[config.mk]
export PLATFORM = asap7
export DESIGN_NAME = pipeline_ctrl
export DESIGN_NICKNAME = d
export VERILOG_FILES = /design/src/rtl/pipe_ctrl_pkg.sv /design/src/rtl/hazard_unit.sv /design/src/rtl/pipeline_ctrl.sv
export SDC_FILE = /design/constraint.sdc
export NUM_CORES = 1
export LEC_CHECK = 0
export ABC_CLOCK_PERIOD_IN_PS = 471
export BUFFER_PORTS_ARGS = -buffer_cell BUFx4_ASAP7_75t_R
export CAP_MARGIN = 20
export CELL_PAD_IN_SITES_DETAIL_PLACEMENT = 1
export CELL_PAD_IN_SITES_GLOBAL_PLACEMENT = 1
export CORE_UTILIZATION = 26
export CORNER = WC
export DETAILED_ROUTE_END_ITERATION = 8
export GPL_TIMING_DRIVEN = 0
export PLACE_DENSITY = 0.94
export SLEW_MARGIN = 0
export SYNTH_ARGS = -nofsm -noshare
export SYNTH_HDL_FRONTEND = slang
export SYNTH_SLANG_ARGS = --single-unit
[constraint.sdc]
# times in ps, capacitances in fF
create_clock -name clk -period 471 [get_ports clk]
set_input_delay 70.65 -clock clk [delete_from_list [all_inputs] [get_ports clk]]
set_output_delay 70.65 -clock clk [all_outputs]
set_load 0.5 [all_outputs]
[src/rtl/pipe_ctrl_pkg.sv]
// Shared types for the pipeline stall/flush controller.
package pipe_ctrl_pkg;

  typedef enum logic [1:0] {
    RUN      = 2'd0,
    MEM_WAIT = 2'd1,
    HALT     = 2'd2
  } state_e;

  localparam logic [4:0] REG_X0 = 5'd0;

endpackage

[src/rtl/hazard_unit.sv]
// Load-use detector: flags an ID instruction that reads the destination of a load in EX.
module hazard_unit
  import pipe_ctrl_pkg::*;
(
  input  logic [4:0] id_rs1,
  input  logic [4:0] id_rs2,
  input  logic       id_uses_rs1,
  input  logic       id_uses_rs2,
  input  logic [4:0] ex_rd,
  input  logic       ex_mem_to_reg,
  input  logic       ex_nop,
  output logic       load_use
);

  logic rs1_hit;
  logic rs2_hit;

  assign rs1_hit  = id_uses_rs1 && (id_rs1 == ex_rd);
  assign rs2_hit  = id_uses_rs2 && (id_rs2 == ex_rd);
  // x0 is never really written, so a load into it cannot create a hazard
  assign load_use = ex_mem_to_reg && !ex_nop && (ex_rd != REG_X0) && (rs1_hit || rs2_hit);

endmodule

[src/rtl/pipeline_ctrl.sv]
// Stall/flush controller for the 5-stage pipeline: load-use, branch flush, memory wait, ebreak halt.
// Define PIPE_CTRL_PERF_EN to build the stall/flush performance counters.
module pipeline_ctrl
  import pipe_ctrl_pkg::*;
#(
  parameter int MEM_LAT = 2,
  parameter int CNT_W   = (MEM_LAT > 0) ? $clog2(MEM_LAT + 1) : 1
) (
  input  logic        clk,
  input  logic        rst,
  input  logic [4:0]  id_rs1,
  input  logic [4:0]  id_rs2,
  input  logic        id_uses_rs1,
  input  logic        id_uses_rs2,
  input  logic [4:0]  ex_rd,
  input  logic        ex_mem_to_reg,
  input  logic        ex_nop,
  input  logic        ex_branch_taken,
  input  logic        mem_access,
  input  logic        mem_ebreak,
  input  logic        mem_nop,
  input  logic        resume,
  output logic        pc_stop,
  output logic        ifid_stop,
  output logic        idex_stop,
  output logic        exmem_stop,
  output logic        memwb_stop,
  output logic        ifid_clr,
  output logic        idex_clr,
  output logic        exmem_clr,
  output logic        memwb_clr,
  output logic        halted,
  output logic [31:0] stall_cycles,
  output logic [31:0] flush_count
);

  localparam bit              WAIT_EN  = (MEM_LAT > 0);
  localparam logic [CNT_W-1:0] CNT_INIT = CNT_W'((MEM_LAT > 0) ? MEM_LAT - 1 : 0);

  state_e           state_q, state_d;
  logic [CNT_W-1:0] cnt_q, cnt_d;
  logic             halted_q;
  logic             load_use;

  hazard_unit u_hazard (
    .id_rs1        (id_rs1),
    .id_rs2        (id_rs2),
    .id_uses_rs1   (id_uses_rs1),
    .id_uses_rs2   (id_uses_rs2),
    .ex_rd         (ex_rd),
    .ex_mem_to_reg (ex_mem_to_reg),
    .ex_nop        (ex_nop),
    .load_use      (load_use)
  );

  always_ff @(posedge clk or posedge rst) begin
    if (rst) begin
      state_q  <= RUN;
      cnt_q    <= '0;
      halted_q <= 1'b0;
    end else begin
      state_q  <= state_d;
      cnt_q    <= cnt_d;
      halted_q <= (state_d == HALT);
    end
  end

  assign halted = halted_q;

  always_comb begin
    state_d    = state_q;
    cnt_d      = cnt_q;
    pc_stop    = 1'b0;
    ifid_stop  = 1'b0;
    idex_stop  = 1'b0;
    exmem_stop = 1'b0;
    memwb_stop = 1'b0;
    ifid_clr   = 1'b0;
    idex_clr   = 1'b0;
    exmem_clr  = 1'b0;
    memwb_clr  = 1'b0;

    if (rst) begin
      ifid_clr  = 1'b1;
      idex_clr  = 1'b1;
      exmem_clr = 1'b1;
      memwb_clr = 1'b1;
    end else begin
      unique case (state_q)
        RUN: begin
          if (mem_ebreak && !mem_nop) begin
            pc_stop   = 1'b1;
            ifid_stop = 1'b1;
            idex_stop = 1'b1;
            exmem_clr = 1'b1;
            state_d   = HALT;
          end else if (WAIT_EN && mem_access && !mem_nop) begin
            pc_stop    = 1'b1;
            ifid_stop  = 1'b1;
            idex_stop  = 1'b1;
            exmem_stop = 1'b1;
            memwb_clr  = 1'b1;
            cnt_d      = CNT_INIT;
            state_d    = MEM_WAIT;
          end else if (ex_branch_taken && !ex_nop) begin
            // wrong-path ID instruction is discarded, so any load-use on it is moot
            ifid_clr = 1'b1;
            idex_clr = 1'b1;
          end else if (load_use) begin
            pc_stop   = 1'b1;
            ifid_stop = 1'b1;
            idex_clr  = 1'b1;
          end
        end
        MEM_WAIT: begin
          // the first stall cycle was spent in RUN, so cnt==0 is the release cycle
          if (cnt_q != '0) begin
            pc_stop    = 1'b1;
            ifid_stop  = 1'b1;
            idex_stop  = 1'b1;
            exmem_stop = 1'b1;
            memwb_clr  = 1'b1;
            cnt_d      = cnt_q - CNT_W'(1);
          end else begin
            state_d = RUN;
          end
        end
        HALT: begin
          if (resume) begin
            state_d = RUN;
          end else begin
            pc_stop    = 1'b1;
            ifid_stop  = 1'b1;
            idex_stop  = 1'b1;
            exmem_stop = 1'b1;
            memwb_stop = 1'b1;
          end
        end
        default: state_d = RUN;
      endcase
    end
  end

`ifdef PIPE_CTRL_PERF_EN
  logic [31:0] stall_q, flush_q;

  // ifid_clr outside reset only comes from a taken-branch flush
  always_ff @(posedge clk or posedge rst) begin
    if (rst) begin
      stall_q <= '0;
      flush_q <= '0;
    end else begin
      if (pc_stop && (stall_q != 32'hFFFF_FFFF)) stall_q <= stall_q + 32'd1;
      if (ifid_clr && (flush_q != 32'hFFFF_FFFF)) flush_q <= flush_q + 32'd1;
    end
  end

  assign stall_cycles = stall_q;
  assign flush_count  = flush_q;
`else
  assign stall_cycles = 32'b0;
  assign flush_count  = 32'b0;
`endif

endmodule

==> reports/metrics.yaml, run 1 <==
synth:
  synthTopCellsByArea: "BUFx2 35%, DFFASRHQNx1 14%, XNOR2x2 12%"
  synth_area_leader_cell: "BUFx2"
  synth_commonest_cells: "66 x BUFx2, 10 x XNOR2x2, 9 x INVx1"
  ys_types: 27
  ys_seq_area_share_pct: 13.8
  ys_warn_count: 1
  netlist_instances: 134
  dominantRegCellSynth: "DFFASRHQNx1"
  yosysMostFrequentCell: "BUFx2"
  async_reset_ff_share_pct: 100
  synth_seq_cells: 5
  avgSynthCellArea_um2: 0.103
  synth_area_um2: 13.8
  synth_top_area_share_pct: 35.0
timing:
  worst_pin_slew_ps: 66.1
  max_slew_margin_pct: 79.3
  fmax_mhz: 2200
  fin_crit_ps: 456
  finalCritPeriodShare_pct: 96.7
  fin_setup_tns_ps: 0
  finClkSkew_ps: 2.39
  hold_viol_final: 0
  whs_ps: 48.7
  setup_violations: 0
  rsz0062_at_grt: "false"
  slew_violations: 0
clock_network:
  clkLatencyLatePin_ps: 52
  holdBufCountCts: 0
  numCtsBuffers: 3
  clockBufferDepth: 2
  clkSinkCount: 5
  cts.clk_slew.worst_paths_ps: 19
  clockRootBuffer: "BUFx2"
  cts_tree: "built"
  htree_levels: 1
setup_path:
  cp-end-kind: "output port"
  crit_chain: "BUFx6f -> BUFx6f -> AND2x4 -> OA21x2 -> AO21x1 -> AO21x1 -> BUFx4f"
  critPathArrivalTime_ps: 385
  start_kind: "flop"
  path_buf_inv: 3
  critPathRequiredTime_ps: 400
  cp_top_family: "flip-flops"
  path_max_fanout: 5
  path_class: "reg -> out"
  max_stage_delay_ps: 110
  cpMaxStageDelayCell: "DFFASRHQNx1"
finish:
  area_growth_pct: 66.8
  drive_above_1_share_pct: 58.5
  antennaDiodeCount: 0
  fillers: 417
  fin_util_pct: 45.2
  nets: 275
  final_area_um2: 23.0
placed_design:
  gp_congestion: 0.508
  dpl_cell_area_um2: 21.8
  dp_hpwl_um: 366
  numPortBuffers: 35
min_path:
  hp-class: "in -> async"
detailed_routing:
  m3_length_um: 195
  wl_m2_um: 117
  vias_per_cell: 4.27
  antenna_left: 0
  drt_iter0_drc: 1
  drt_wl_total_um: 406
  wl_per_cell_um: 1.35
  dr.pass1.iters: 3
  drc: 0
  routed-wl-m4_um: 41
  vias: 1281
die:
  core_um2: 50.8
  die_area_um2: 86.0
  initial_core_util_pct: 27.1
  die_y_um: 9.28
  rows: 26
  ios: 100
  fp.dieW_um: 9.28
power:
  peakVddDrop_v: 0.000754
  power_per_cell_area_mw_per_mm2: 3720
  finalPower_w: 0.0000854
  leakagePower_nw: 329
status:
  status: "complete, no violations"
global_route:
  grt_overflow_total: 0
  grt_pass1_wl_um: 634
  grt_max_degree: 12
  grt_pass1_vias: 1431
  grt.total_usage_pct: 5.81
run:
  cap_violations: 0
[layer usage]
| layer | GRT usage (%) | up-vias | part of all wire (%) |
|---|---|---|---|
| M7 | 0 | - | 0 |
| M6 | 0 | 0 | 0 |
| M5 | 4.59 | 0 | 13 |
| M4 | 2.97 | 63 | 10 |
| M3 | 12.0 | 109 | 48 |
| M2 | 9.02 | 583 | 29 |
| M1 | - | 526 | - |
[timing repair]
action | in CTS | in global routing
resized for setup | 4 | 5
cloned | 0 | 0
setup endpoints to repair | 2 | 4
setup buffers | 8 | 2
pin swaps | 6 | 8
[final cells by class]
type                            count  area, um2  area share, %
Tap cell                           52       1.52           6.60
Clock buffer                        4      0.292           1.27
Timing Repair Buffer               45       4.56           19.9
Sequential cell                     5       1.90           8.25
Tie cell                           69       3.02           13.1
Multi-Input combinational cell     47       6.01           26.2
Buffer                             68       5.18           22.5
Inverter                           10      0.496           2.16
[cells by family after synthesis]
family,Yosys count,synth area share (%)
AO/OA/AOI/OAI,18,17.1
XOR/XNOR,10,11.7
buffers and inverters,80,42.8
flip-flops,5,13.8
other,2,0.636
AND/OR/NAND/NOR,19,14.1
[path summary, 6_finish.rpt]
check                                start    endpoint  slack [ps]  cells after the start
worst max-delay path            state_q[1]    idex_clr          15                      7
worst min-delay path                   rst  state_q[1]          49                      2
worst max register to register  state_q[0]      halted         104                      8
worst min register to register    cnt_q[0]    cnt_q[0]          97                      1
max in group asynchronous              rst      halted         402                      2
min in group clk                       rst  state_q[1]          80                      2
[registers in the layout (all words and copies together), names as in the netlist]
signal,cells
state_q,2
cnt_q,2
halted,1
[through the flow]
stage                     setup WS (ps)  std cells
after floorplan                    81.9        201
after global placement             35.4        288
after detailed placement           33.2        288
after CTS                         0.185        299
after global routing               1.34        300
final                              15.4        300
[cell usage in the layout, fill, tap and decap left out, types with 3 or more instances in the layout]
cell         count
BUFx2           76
TIEHIx1          5
TIELOx1         64
BUFx6f           6
DFFASRHQNx1      5
AND4x1           4
BUFx4f           3
OA211x2          3
OA21x2           3
XNOR2x2         10
AO32x1           3
NOR2x1           3
AND2x2           3
INVx1            9
BUFx4           32
[power breakdown]
group,internal [W],switching [W]
sequential,0.0000109,0.00000173
combinational,0.0000398,0.0000221
clock,0.00000661,0.00000395
[worst register-to-register path: stages (launching register included)]
cell and delay [ps]:
DFFASRHQNx1 91, BUFx6f 38, AOI21x1 22, AO31x2 44
BUFx6f 25, BUFx2 30, NAND3x1 23, OA211x2 60
BUFx6f 27
(Power assumes the default switching activity.)
==> run 2, diff against run 1 <==
CORE_UTILIZATION = 25   (was 26)
GPL_TIMING_DRIVEN = 1   (was 0)
PLACE_DENSITY = 0.93   (was 0.94)
SYNTH_HIERARCHICAL = 1   (was unset)
SYNTH_MINIMUM_KEEP_SIZE = 0   (was unset)
==> run 2 against run 1 <==
Net effect:
- first-iteration DRC count grew to 8.0 times the previous value
- cell count shrank 24%
- sequential share of layout area is 3.0 points higher
- sequential power is 23% higher
- die area is 0.71% higher
- sequential cell count is the same
- clock skew is 0.60 ps higher
==> reports/metrics.yaml, run 2 <==
synth:
  ys_warn_count: 33
  synth_seq_cells: 5
  synth_top_area_share_pct: 35.5
  ys_types: 29
  synth_commonest_cells: "65 x BUFx2, 10 x INVx1, 10 x XNOR2x2"
  synth_area_leader_cell: "BUFx2"
  yosysMostFrequentCell: "BUFx2"
  dominantRegCellSynth: "DFFASRHQNx1"
  netlist_instances: 135
  avgSynthCellArea_um2: 0.0989
  synthTopCellsByArea: "BUFx2 35%, DFFASRHQNx1 14%, XNOR2x2 12%"
  async_reset_ff_share_pct: 100
  ys_seq_area_share_pct: 14.2
  synth_area_um2: 13.4
min_path:
  hp-class: "in -> async"
timing:
  finClkSkew_ps: 2.99
  rsz0062_at_grt: "false"
  fmax_mhz: 2220
  max_slew_margin_pct: 74.0
  setup_violations: 0
  slew_violations: 0
  fin_crit_ps: 451
  worst_pin_slew_ps: 83.2
  hold_viol_final: 0
  fin_setup_tns_ps: 0
  finalCritPeriodShare_pct: 95.8
detailed_routing:
  vias_per_cell: 4.33
  drt_wl_total_um: 318
  vias: 991
  drt_iter0_drc: 8
  antenna_left: 0
  wl_per_cell_um: 1.39
  dr.pass1.iters: 2
  drc: 0
global_route:
  grt_overflow_total: 0
  grt_pass1_vias: 1103
  grt.total_usage_pct: 4.53
  grt_pass1_wl_um: 486
  grt_max_degree: 13
run:
  cap_violations: 0
setup_path:
  critPathRequiredTime_ps: 400
  max_stage_delay_ps: 85
  crit_chain: "BUFx4 -> OR5x2 -> AND3x1 -> OA21x2 -> OA211x2 -> OA21x2 -> BUFx4"
  path_buf_inv: 2
  cpMaxStageDelayCell: "OR5x2"
  path_max_fanout: 3
  path_class: "in -> out"
  cp-end-kind: "output port"
  cp_top_family: "compound AO/OA/AOI/OAI gates"
  start_kind: "primary input"
  critPathArrivalTime_ps: 381
die:
  die_area_um2: 86.6
  rows: 26
  initial_core_util_pct: 26.3
  core_um2: 50.8
  ios: 100
  die_y_um: 9.31
  fp.dieW_um: 9.31
power:
  pwr-share-comb_pct: 60.2
  swShare_pct: 36.1
  netSwitchingPower_w: 0.0000235
  internal_power_w: 0.0000416
  power_frac_seq_pct: 23.8
  peakVddDrop_v: 0.000580
  power_per_cell_area_mw_per_mm2: 3880
  clockPowerShare_pct: 16.0
  finalPower_w: 0.0000653
  leakagePower_nw: 158
clock_network:
  clockRootBuffer: "BUFx2"
  clockBufferDepth: 2
  numCtsBuffers: 3
  clkLatencyLatePin_ps: 52
  htree_levels: 1
  cts.clk_slew.worst_paths_ps: 19
  cts_tree: "built"
  clkSinkCount: 5
  holdBufCountCts: 0
finish:
  antennaDiodeCount: 0
  nets: 204
  multiInputGateArea_um2: 5.82
  area_growth_pct: 26.0
  regArea_um2: 1.90
  fillers: 363
  drive_above_1_share_pct: 39.5
  final_common_cell: "TIELOx1"
  most-common-layout-cells: "64 x TIELOx1, 35 x BUFx4, 10 x INVx1, 10 x XNOR2x2, 7 x BUFx2"
placed_design:
  numPortBuffers: 35
  dp_hpwl_um: 301
  gp_congestion: 0.516
status:
  status: "complete, no violations"
## run 2: cell count changes after synthesis, moves of 3 or more
cell | before | now
OA21x2 | 3 | 6
AO32x1 | 3 | 0
NAND2x1 | 1 | 5
NOR2x1 | 3 | 0
BUFx6f | 4 | 1
AND3x1 | 2 | 5
## run 2: layer usage
metal,up-vias,track usage [%],wire (um)
M1,380,-,-
M2,428,6.24,82
M3,127,8.14,136
M4,54,4.92,63
M5,2,3.43,35
M6,0,0,0
M7,-,0,0
## run 2: final timing paths
check                                start         end  slack [ps]  cells after the start
worst max-delay path              ex_rd[2]     pc_stop          20                      7
worst min-delay path                   rst    cnt_q[1]          56                      2
worst max register to register  state_q[0]    cnt_q[0]         147                      4
worst min register to register    cnt_q[1]    cnt_q[1]          93                      1
max in group asynchronous              rst      halted         389                      2
min in group clk                       rst  state_q[1]          80                      3
## run 2: cells by family (layout without fill, tap and decap cells)
group                  Yosys count  count (layout)  share of synthesized area (%)
flip-flops                       5               5                           14.2
AND/OR/NAND/NOR                 23              23                           17.0
buffers and inverters           78              53                           41.6
other                            2              69                          0.655
XOR/XNOR                        10              10                           12.0
AO/OA/AOI/OAI                   17              17                           14.5
## run 2: layout make-up
cell class | count | area share (%)
flip-flops and latches | 5 | 11.3
well taps | 52 | 9.01
tie cells | 69 | 17.9
repair buffers | 38 | 22.5
inverters | 11 | 2.95
multi-input cells | 50 | 34.6
clock buffers | 4 | 1.73
## run 2: stage by stage
stage | utilization, % | std cells | hold slack [ps] | instance area [um2] | setup WS [ps]
final | 33.1 | 229 | 55.5 | 16.8 | 19.6
after global routing | 33.1 | 229 | 54.9 | 16.8 | 5.07
after CTS | 32.8 | 227 | 55.4 | 16.7 | 13.7
after detailed placement | 32.3 | 223 | 90.2 | 16.4 | 17.9
after global placement | 32.3 | 223 | 89.8 | 16.4 | 19.6
after floorplan | - | 202 | 86.0 | 16.3 | 76.6
## run 2: timing repair
action	CTS	global route
resized for setup	0	0
setup endpoints to repair	0	1
setup buffers	0	2
## run 2: power by group through the flow
stage          Clock [W]  Sequential (W)  Combinational [W]
2_1_floorplan          0       0.0000148          0.0000335
3_3_place_gp           0       0.0000157          0.0000376
3_5_place_dp           0       0.0000158          0.0000381
4_1_cts        0.0000106       0.0000156          0.0000382
5_1_grt        0.0000113       0.0000158          0.0000420
6_report       0.0000105       0.0000155          0.0000393
==> run 3, diff against run 2 <==
BUFFER_PORTS_ARGS = -buffer_cell BUFx2_ASAP7_75t_R   (was -buffer_cell BUFx4_ASAP7_75t_R)
==> run 3 against run 2 <==
Net effect:
- count of clock-buffer cells in the layout did not move
- non-clock buffer count fell by 2
- die area did not move
- critical path depth fell by 2
- power fell by 7.8%
- sequential power barely moved
- cell count fell by 0.87%
- routed wire length fell by 0.94%
- utilization fell by 2.3 points
==> reports/metrics.yaml, run 3 (synthesis results as in run 2) <==
finish:
  regArea_um2: 1.90
  area_growth_pct: 17.3
  final_common_cell: "TIELOx1"
  antennaDiodeCount: 0
  multiInputGateArea_um2: 5.82
  fillers: 354
  drive_above_1_share_pct: 38.9
  most-common-layout-cells: "64 x TIELOx1, 40 x BUFx2, 10 x INVx1, 10 x XNOR2x2, 6 x OA21x2"
  nets: 202
die:
  core_um2: 50.8
  initial_core_util_pct: 26.3
  ios: 100
  die_y_um: 9.31
  rows: 26
  die_area_um2: 86.6
  fp.dieW_um: 9.31
min_path:
  hp-class: "in -> async"
power:
  swShare_pct: 38.4
  peakVddDrop_v: 0.000643
  finalPower_w: 0.0000603
  power_frac_seq_pct: 25.6
  leakagePower_nw: 128
  power_per_cell_area_mw_per_mm2: 3850
  internal_power_w: 0.0000370
  netSwitchingPower_w: 0.0000231
  clockPowerShare_pct: 17.7
  pwr-share-comb_pct: 56.8
timing:
  max_slew_margin_pct: 71.6
  rsz0062_at_grt: "false"
  slew_violations: 0
  setup_violations: 0
  finalCritPeriodShare_pct: 94.3
  fmax_mhz: 2250
  fin_crit_ps: 444
  fin_setup_tns_ps: 0
  hold_viol_final: 0
  finClkSkew_ps: 3.25
  worst_pin_slew_ps: 91.0
detailed_routing:
  drt_iter0_drc: 1
  wl_m2_um: 93
  m3_length_um: 126
  drt_wl_total_um: 315
  vias_per_cell: 4.29
  vias: 973
  wl_per_cell_um: 1.39
  antenna_left: 0
  dr.pass1.iters: 2
  routed-wl-m4_um: 54
  top_layer: "M5"
  drc: 0
setup_path:
  start_kind: "flop"
  cp_top_family: "flip-flops"
  crit_chain: "INVx1 -> AND3x1 -> OA21x2 -> OR2x2 -> BUFx2"
  regToRegSetupSlack_ps: 145
  path_max_fanout: 5
  max_stage_delay_ps: 121
  critPathRequiredTime_ps: 400
  cp-end-kind: "output port"
  critPathArrivalTime_ps: 373
  cpMaxStageDelayCell: "DFFASRHQNx1"
  path_buf_inv: 2
  path_class: "reg -> out"
clock_network:
  cts_tree: "built"
  cts.clk_slew.worst_paths_ps: 20
  post-cts-setup-buffer-count: 0
  clkLatencyLatePin_ps: 52
  holdBufCountCts: 0
  htree_levels: 1
  numCtsBuffers: 3
  clockRootBuffer: "BUFx2"
  clkSinkCount: 5
  post_cts_resized: 0
  clockBufferDepth: 2
run:
  cap_violations: 0
global_route:
  grt_overflow_total: 0
  grt_max_degree: 13
  grt_pass1_vias: 1128
  grt_pass1_wl_um: 497
  grt.total_usage_pct: 4.50
placed_design:
  numPortBuffers: 35
  dp_hpwl_um: 296
  gp_congestion: 0.522
status:
  status: "complete, no violations"
-- run 3: cell count changes in the layout (fill, tap and decap cells not counted), sizes merged --
cell | before | now
BUF | 42 | 40
-- run 3: path summary, 6_finish.rpt --
path,from,to,depth (start not counted)
worst max-delay path,state_q[0],exmem_stop,5
worst min-delay path,rst,cnt_q[0],2
worst max register to register,state_q[0],cnt_q[0],4
worst min register to register,cnt_q[1],cnt_q[1],1
max in group asynchronous,rst,state_q[1],2
min in group clk,rst,state_q[0],2
-- run 3: power groups by stage --
stage / Clock, W / Sequential, W / Combinational (W)
after CTS: 0.0000109 / 0.0000156 / 0.0000343
after global placement: 0 / 0.0000155 / 0.0000339
after detailed placement: 0 / 0.0000155 / 0.0000343
final: 0.0000106 / 0.0000154 / 0.0000342
after global routing: 0.0000115 / 0.0000158 / 0.0000367
after floorplan: 0 / 0.0000148 / 0.0000335
-- run 3: cell type report --
class | instances | area share (%)
Sequential cell | 5 | 12.1
Multi-Input combinational cell | 50 | 37.2
Inverter | 11 | 3.17
Tap cell | 52 | 9.68
Timing Repair Buffer | 36 | 16.8
Clock buffer | 4 | 1.86
Tie cell | 69 | 19.3
-- run 3: per-layer routing --
layer / GRT usage (%) / up-vias
M1: - / 376
M2: 7.21 / 426
M3: 7.85 / 117
M4: 4.03 / 54
M5: 3.43 / 0
M6: 0 / 0
M7: 0 / -
-- run 3: through the flow --
| stage | util [%] | area, um2 | instances | setup WS [ps] | hold WS, ps |
|---|---|---|---|---|---|
| floorplan | - | 16.3 | 202 | 76.6 | 86.0 |
| global placement | 30.3 | 15.4 | 223 | 38.1 | 89.1 |
| detailed placement | 30.3 | 15.4 | 223 | 35.0 | 89.7 |
| CTS | 30.8 | 15.7 | 227 | 22.1 | 51.3 |
| global route | 30.8 | 15.7 | 227 | 7.15 | 51.9 |
| finish | 30.8 | 15.7 | 227 | 26.9 | 51.9 |
